--- src/rtl/ring_msg_sequencer_pkg.sv ---
`default_nettype none
// ============================================================================
// ring_msg_sequencer_pkg
//   Shared state encoding, size defaults and encoder character constants.
//   Revision: 1.0
// ============================================================================
package ring_msg_sequencer_pkg;

  localparam int RING_W_DEFAULT = 5;
  localparam int REP_W_DEFAULT  = 4;

  localparam logic [RING_W_DEFAULT-1:0] SEL_RESET = 5'b00001;

  // Characters produced by the pattern encoder for ring positions 0..4
  localparam logic [6:0] ASCII_J = 7'h4A;
  localparam logic [6:0] ASCII_A = 7'h61;
  localparam logic [6:0] ASCII_C = 7'h63;
  localparam logic [6:0] ASCII_O = 7'h6F;
  localparam logic [6:0] ASCII_B = 7'h62;

  typedef enum logic [1:0] {
    ST_IDLE    = 2'd0,
    ST_FETCH   = 2'd1,
    ST_PRESENT = 2'd2,
    ST_DONE    = 2'd3
  } state_e;

endpackage
`default_nettype wire

--- src/rtl/ring_msg_sequencer_ring_select.sv ---
`default_nettype none
// ============================================================================
// ring_msg_sequencer_ring_select
//   One-hot ring position register with load-to-bit-0 and rotate-left.
//   Revision: 1.0
// ============================================================================
module ring_msg_sequencer_ring_select #(
  parameter int RING_W = 5
) (
  input  logic              clk,
  input  logic              rst,
  input  logic              i_load,
  input  logic              i_rotate,
  output logic [RING_W-1:0] o_sel
);

  localparam logic [RING_W-1:0] SEL_INIT = {{(RING_W-1){1'b0}}, 1'b1};

  logic [RING_W-1:0] sel_q;
  logic [RING_W-1:0] sel_d;

  // Load wins over rotate so a wrap always lands on bit 0
  always_comb begin
    sel_d = sel_q;
    if (i_load) begin
      sel_d = SEL_INIT;
    end else if (i_rotate) begin
      sel_d = {sel_q[RING_W-2:0], sel_q[RING_W-1]};
    end
  end

  always_ff @(posedge clk) begin
    if (rst) begin
      sel_q <= SEL_INIT;
    end else begin
      sel_q <= sel_d;
    end
  end

  assign o_sel = sel_q;

endmodule
`default_nettype wire

--- src/rtl/ring_msg_sequencer.sv ---
`default_nettype none
// ============================================================================
// ring_msg_sequencer
//   Start/abort controlled ring sequencer streaming encoder chars over valid/ready.
//   Revision: 1.0
// ============================================================================
module ring_msg_sequencer
  import ring_msg_sequencer_pkg::*;
#(
  parameter int RING_W = RING_W_DEFAULT,
  parameter int REP_W  = REP_W_DEFAULT
) (
  input  logic              CLK,
  input  logic              RST,
  input  logic              start,
  input  logic              abort,
  input  logic [2:0]        len,
  input  logic [REP_W-1:0]  reps,
  output logic [RING_W-1:0] sel_out,
  input  logic [6:0]        ascii_in,
  output logic [6:0]        char_out,
  output logic              char_valid,
  input  logic              char_ready,
  output logic              busy,
  output logic              done
);

  localparam logic [2:0]        LEN_MAX = 3'(RING_W);
  localparam logic [RING_W-1:0] SEL_ONE = {{(RING_W-1){1'b0}}, 1'b1};

  state_e            state_q, state_d;
  logic [2:0]        len_q, len_d;
  logic [REP_W-1:0]  pass_q, pass_d;
  logic [6:0]        char_q, char_d;
  logic              valid_q, valid_d;

  logic              sel_load;
  logic              sel_rot;
  logic              handshake;
  logic              at_last;
  logic [2:0]        len_clamped;
  logic [RING_W-1:0] last_sel;

  assign len_clamped = ((len == 3'd0) || (len > LEN_MAX)) ? LEN_MAX : len;
  assign handshake   = valid_q & char_ready;
  // len_q is only consulted in PRESENT, where it is always 1..RING_W
  assign last_sel    = SEL_ONE << (len_q - 3'd1);
  assign at_last     = (sel_out == last_sel);

  always_comb begin
    state_d  = state_q;
    len_d    = len_q;
    pass_d   = pass_q;
    char_d   = char_q;
    valid_d  = valid_q;
    sel_load = 1'b0;
    sel_rot  = 1'b0;

    if (abort && (state_q != ST_IDLE)) begin
      state_d  = ST_IDLE;
      valid_d  = 1'b0;
      sel_load = 1'b1;
    end else begin
      case (state_q)
        ST_IDLE: begin
          if (start && !abort) begin
            len_d    = len_clamped;
            pass_d   = reps;
            sel_load = 1'b1;
            state_d  = (reps == '0) ? ST_DONE : ST_FETCH;
          end
        end
        ST_FETCH: begin
          char_d  = ascii_in;
          valid_d = 1'b1;
          state_d = ST_PRESENT;
        end
        ST_PRESENT: begin
          if (handshake) begin
            valid_d = 1'b0;
            if (!at_last) begin
              sel_rot = 1'b1;
              state_d = ST_FETCH;
            end else if (pass_q > REP_W'(1)) begin
              sel_load = 1'b1;
              pass_d   = pass_q - REP_W'(1);
              state_d  = ST_FETCH;
            end else begin
              sel_load = 1'b1;
              state_d  = ST_DONE;
            end
          end
        end
        ST_DONE: begin
          state_d = ST_IDLE;
        end
        default: begin
          state_d = ST_IDLE;
        end
      endcase
    end
  end

  always_ff @(posedge CLK) begin
    if (RST) begin
      state_q <= ST_IDLE;
      len_q   <= 3'd0;
      pass_q  <= '0;
      char_q  <= 7'd0;
      valid_q <= 1'b0;
    end else begin
      state_q <= state_d;
      len_q   <= len_d;
      pass_q  <= pass_d;
      char_q  <= char_d;
      valid_q <= valid_d;
    end
  end

  ring_msg_sequencer_ring_select #(
    .RING_W (RING_W)
  ) u_ring_select (
    .clk      (CLK),
    .rst      (RST),
    .i_load   (sel_load),
    .i_rotate (sel_rot),
    .o_sel    (sel_out)
  );

  assign char_out   = char_q;
  assign char_valid = valid_q;
  assign busy       = (state_q != ST_IDLE);
  assign done       = (state_q == ST_DONE);

endmodule
`default_nettype wire

--- config.mk ---
export PLATFORM = asap7
export DESIGN_NAME = ring_msg_sequencer
export DESIGN_NICKNAME = d
export VERILOG_FILES = /design/src/rtl/ring_msg_sequencer_pkg.sv /design/src/rtl/ring_msg_sequencer_ring_select.sv /design/src/rtl/ring_msg_sequencer.sv
export SDC_FILE = /design/constraint.sdc
export NUM_CORES = 1
export LEC_CHECK = 0
export BUFFER_PORTS_ARGS = -buffer_cell BUFx3_ASAP7_75t_R
export CAP_MARGIN = 10
export CORE_AREA = 1 1 6.4 9.3
export CORNER = BC
export DETAILED_ROUTE_END_ITERATION = 8
export DIE_AREA = 0 0 7.4 10.3
export PLACE_DENSITY = 0.68
export SYNTH_ARGS = -nofsm -noshare
export SYNTH_HDL_FRONTEND = slang
export SYNTH_HIERARCHICAL = 1
export SYNTH_MINIMUM_KEEP_SIZE = 0
export SYNTH_SLANG_ARGS = --single-unit
--- constraint.sdc ---
# times in ps, capacitances in fF
create_clock -name CLK -period 270 [get_ports CLK]
set_input_delay 40.5 -clock CLK [delete_from_list [all_inputs] [get_ports CLK]]
set_output_delay 40.5 -clock CLK [all_outputs]
set_load 10 [all_outputs]
[Word-level counts from Yosys, hierarchy flattened]
Cells that the tools add are included.
Cells by class
  $add $sub $neg: 2
  order comparisons: 2
  equal/unequal tests: 8
  shifts and indexed selects: 1
  multiplexer cells: 23
  bitwise logic cells: 2
  reductions and logical operators: 17
Operators with widths (count)
  two-way mux 4 bit: 4
  two-way mux 2 bit: 5
  two-way mux 1 bit: 9
  inequality test 2 bit, second input constant: 4
  case mux 2 bit (4 select lines): 1
  case mux 4 bit (2 select lines): 1
  AND reduction 2 bit: 3
  AND reduction 6 bit: 1
  nonzero test 2 bit: 3
  == test 5 bit: 1
  << shifter 1 x 3 -> 5 bit, first input constant: 1
  == test 2 bit, second input constant: 2
  > comparator 4 x 1 -> 1 bit, second input constant: 1
  logical NOT 4 bit: 1
  case mux 1 bit (2 select lines): 2
  OR reduction 2 bit: 2
  subtractor 4 x 1 -> 4 bit, second input constant: 1
  > comparator 3 bit, second input constant: 1
  logical NOT 3 bit: 1
  two-way mux 3 bit: 1
  AND reduction 3 bit: 1
  subtractor 3 x 1 -> 3 bit, second input constant: 1
  == test 2 x 1 -> 1 bit, second input constant: 1
  logical AND 1 bit: 2
  5 further kinds: 5
Word-level totals
  register bits: 22
  bits of input ports: 19
  output and inout bits: 15
  word-level logic and storage cells: 61

[Logic depth before layout (Yosys ltp)]
  depth after elaboration: 8
  depth in mapped cells: 11
  depth with buffers taken out: 9

[Cells and area by module]
The synthesis kept the hierarchy.
By module, submodules not included
  ring_msg_sequencer: instances 1, cells an instance 146, area each 17.102 µm², sequential area each 4.957 µm²
  ring_msg_sequencer_ring_select: instances 1, cells an instance 23, area each 3.106 µm², sequential area each 1.458 µm²

[Worst setup path before layout]
OpenSTA, ideal clock, no wires.
  kind: flip-flop to flip-flop
  start: register u_ring_select.sel_q[3] (netlist: u_ring_select/o_sel[3])
  end: register u_ring_select.sel_q[0] (netlist: u_ring_select/o_sel[0])
  setup time: 14.9 ps
  arrival time: 247.2 ps
  required time: 255.1 ps
  slack: 7.9 ps
  stages on the path, launching flop included: 12
  buffers on the path: 2
  period minus slack after synthesis: 262.1 ps
  path through: DFFHQNx1 -> INVx1 -> INVx1 -> OR5x1 -> OA22x2 -> AO22x2 -> BUFx6f -> AND3x1 -> BUFx6f -> NAND2x2 -> OA21x2 -> OR3x2
On the way
  elaborated cells between the ends (all ways): 10
  those cells by class: eq/ne (1); mux (8); reduce/logical (1)
RTL lines
  start: declaration: line ring_msg_sequencer_ring_select.sv:19  | logic [RING_W-1:0] sel_q;
  start signal: assignment: line ring_msg_sequencer_ring_select.sv:36  | sel_q <= sel_d;
  == test 5 bit: line ring_msg_sequencer.sv:48  | assign at_last = (sel_out == last_sel);
  two-way mux 1 bit: line ring_msg_sequencer.sv:81  | if (!at_last) begin
  two-way mux 1 bit: line ring_msg_sequencer.sv:79  | if (handshake) begin
  two-way mux 1 bit: line ring_msg_sequencer.sv:64  | case (state_q)
  two-way mux 1 bit: line ring_msg_sequencer.sv:59  | if (abort && (state_q != ST_IDLE)) begin
  named net sel_rot: line ring_msg_sequencer.sv:38  | logic sel_rot;
The timed path passes the listed nets, and every way through them passes these cells.
A chain may end at the register's enable or synchronous reset.

[Final worst setup path]
Ends and elaborated chain as after synthesis.

==> metrics.yaml <==
status: "finished clean"
cellLeakagePower_nw: 16.00
switching_share_pct: 30.43
cts_htree_levels: 1
die_area_um2: 76.22
synth.ff_latch_count: 22
whs_ps: 22.34
dp_hpwl_um: 314.4
fmax_mhz: 4080
p_sw_mw: 0.07683
endpoint_kind: "flop"
power-per-cell-area_nw_per_um2: 10330
crit_path_cell_trace: "INVx1, INVx1, OR5x1, OA22x2, AO22x2, AND3x1, NAND2x2, OA21x2, OR3x2"
cp_slowest_stage_delay_ps: 43
rows: 30
final_cell_mix: "BUFx3 (34), INVx1 (23), DFFHQNx1 (22), NAND2x1 (21), OA211x2 (16)"
start_util_pct: 46.67
cts_tree: "built"
wl_m3_um: 201
drv_cap: 0
final_nets: 220
min_period_over_period_pct: 90.77
insertion_delay_ps: 35
cts-root-buf: "BUFx2"
crit_type: "reg -> reg"
drv_slew: 0
routed_wl_um: 392
setup_tns_ps: 0
rsz0062_at_grt: "no"
drt-wirelength-per-cell_um: 1.514
drtIter0Drc: 45
die_y_um: 10.30
min_period_ps: 245.1
ios: 34
die_w_um: 7.400
syn_nets: 188
hp-class: "in -> reg"
port_buffers: 33
combPwrFrac_pct: 25.7
grt_pass1_vias: 1556
slew_headroom_pct: 73.54
post-place-ws_ps: 22.90
grt_first_pass_wirelength_um: 651
p_total_mw: 0.2525
setup_viol: 0
seqPwrFrac_pct: 53.8
grt_max_degree: 15
worst_pin_slew_ps: 84.67
syn-cell-area_um2: 20.21
via_count: 1552
postCtsSetupBuffers: 0
path_buf_inv: 2
synth_warnings: 33
wl_m2_um: 132
core_area_um2: 43.30
viasPerCell: 5.992
holdBufCountCts: 0
regArea_um2: 6.415
clock_skew_ps: 2.406
power.share.clock_pct: 20.5
ant_nets: 0
setup_ws_ps: 24.93
clk_path_buf_depth: 2
intPower_mw: 0.1756
first_pass_iters: 4
finalHoldViolations: 0
vdd_drop_max_v: 0.004278
crit_family: "simple AND/OR/NAND/NOR gates"
diodes: 0
syn_inst: 169
cts.clk_slew.worst_paths_ps: 26
m4_length_um: 39
drive_gt1_share_pct: 41.21
post-route-util_pct: 56.43
crit_fanout: 10
overflow: 0
synth_cell_types: 33
crit_slowest_cell: "DFFHQNx1"
drc: 0
layout_commonest_cell: "BUFx3"
place_congestion: 0.5047
area_delta_synth_final_pct: 20.92
fillCellCount: 229
syn_avg_cell_area_um2: 0.1196
grtUsageTotal_pct: 6.504
clkSinkCount: 22
cp.arrival_ps: 275
crit_top_cell: "INVx1"
critPathLaunchType: "flop"
multi_input_area_um2: 11.75
synth-seq-area-share_pct: 31.75
cts_resized: 0
numCtsBuffers: 3
required_ps: 300
## synthesized netlist by cell type
| cell type | n | area share (%) |
|---|---|---|
| AO22x2 | 1 | 0.72 |
| AO21x2 | 2 | 1.0 |
| OA22x2 | 1 | 0.72 |
| INVx2 | 3 | 0.87 |
| OAI22x1 | 1 | 0.72 |
| DFFHQNx1 | 22 | 32 |
| OR4x1 | 1 | 0.51 |
| INVx3 | 2 | 0.72 |
| AND5x1 | 1 | 0.58 |
| INVx1 | 23 | 5.0 |
| XNOR2x2 | 3 | 2.4 |
| NOR2x1 | 13 | 5.6 |
| NAND2x2 | 1 | 0.72 |
| OR4x2 | 2 | 1.2 |
| AND3x1 | 6 | 2.6 |
| BUFx4f | 1 | 0.58 |
| AND4x2 | 2 | 1.2 |
| OA21x2 | 4 | 2.0 |
| NAND3x1 | 1 | 0.79 |
| BUFx2 | 3 | 1.1 |
| OR3x1 | 4 | 1.7 |
| AOI211x1 | 4 | 3.5 |
| NAND2x1 | 21 | 9.1 |
| BUFx3 | 1 | 0.43 |
| BUFx6f | 2 | 1.4 |
| OA211x2 | 16 | 9.2 |
| AO21x1 | 9 | 3.9 |
| OR5x1 | 4 | 2.3 |
| AND4x1 | 3 | 1.5 |
| AND2x2 | 6 | 2.6 |
| OAI21x1 | 2 | 1.2 |
| AO221x1 | 2 | 1.4 |
| OR3x2 | 2 | 1.0 |
## state kept, by name, summed over array words and instances, names as in the netlist
| name | cells |
|---|---|
| u_ring_select/o_sel | 5 |
| len_q | 3 |
| char_valid | 1 |
| pass_q | 4 |
| char_out | 7 |
| state_q | 2 |
## routing by layer
layer	share of wire, %	GRT usage [%]	up-vias
M7	0	0	-
M6	0	0	0
M1	-	-	645
M4	9.9	3.042	18
M5	4.6	2.694	0
M3	51	13.46	78
M2	34	12.37	811
## power groups by stage
stage,clock [mW],combinational (mW),sequential [mW]
3_5_place_dp,0,0.0647,0.141
4_1_cts,0.0533,0.0650,0.136
3_3_place_gp,0,0.0642,0.140
5_1_grt,0.0561,0.0673,0.136
2_1_floorplan,0,0.0504,0.140
6_report,0.0518,0.0649,0.136
## per-stage QoR
stage               cells  area (um^2)
floorplan             169        20.21
global placement      256        24.22
detailed placement    256        24.22
CTS                   259        24.44
global route          259        24.44
finish                259        24.44
## path summary, 6_finish.rpt
path / from / end / slack, ps / depth (start not counted)
setup / recovery: u_ring_select/o_sel[3] / u_ring_select/o_sel[0] / 25 / 9
hold reg to reg: char_valid / char_valid / 56 / 2
hold / removal: ascii_in[4] / char_out[4] / 22 / 2
setup reg to reg: u_ring_select/o_sel[3] / u_ring_select/o_sel[0] / 25 / 9
## cell families (layout without fill, tap and decap cells)
logic type	after synthesis	count (layout)	synth area share (%)
and+or+nand+nor	67	67	31.39
AOI/OAI and AO/OA	42	42	24.39
buffers and inverters	35	65	10.10
DFF	22	22	31.75
xor gates and xnor gates	3	3	2.381
## layout make-up
class | count | area share, %
inverter | 28 | 5.430
multi-input combinational | 112 | 48.09
clock buffer | 3 | 0.8950
sequential | 22 | 26.25
timing repair buffer | 34 | 12.17
tap | 60 | 7.160
Note: power is estimated with default switching activity, not from simulation.
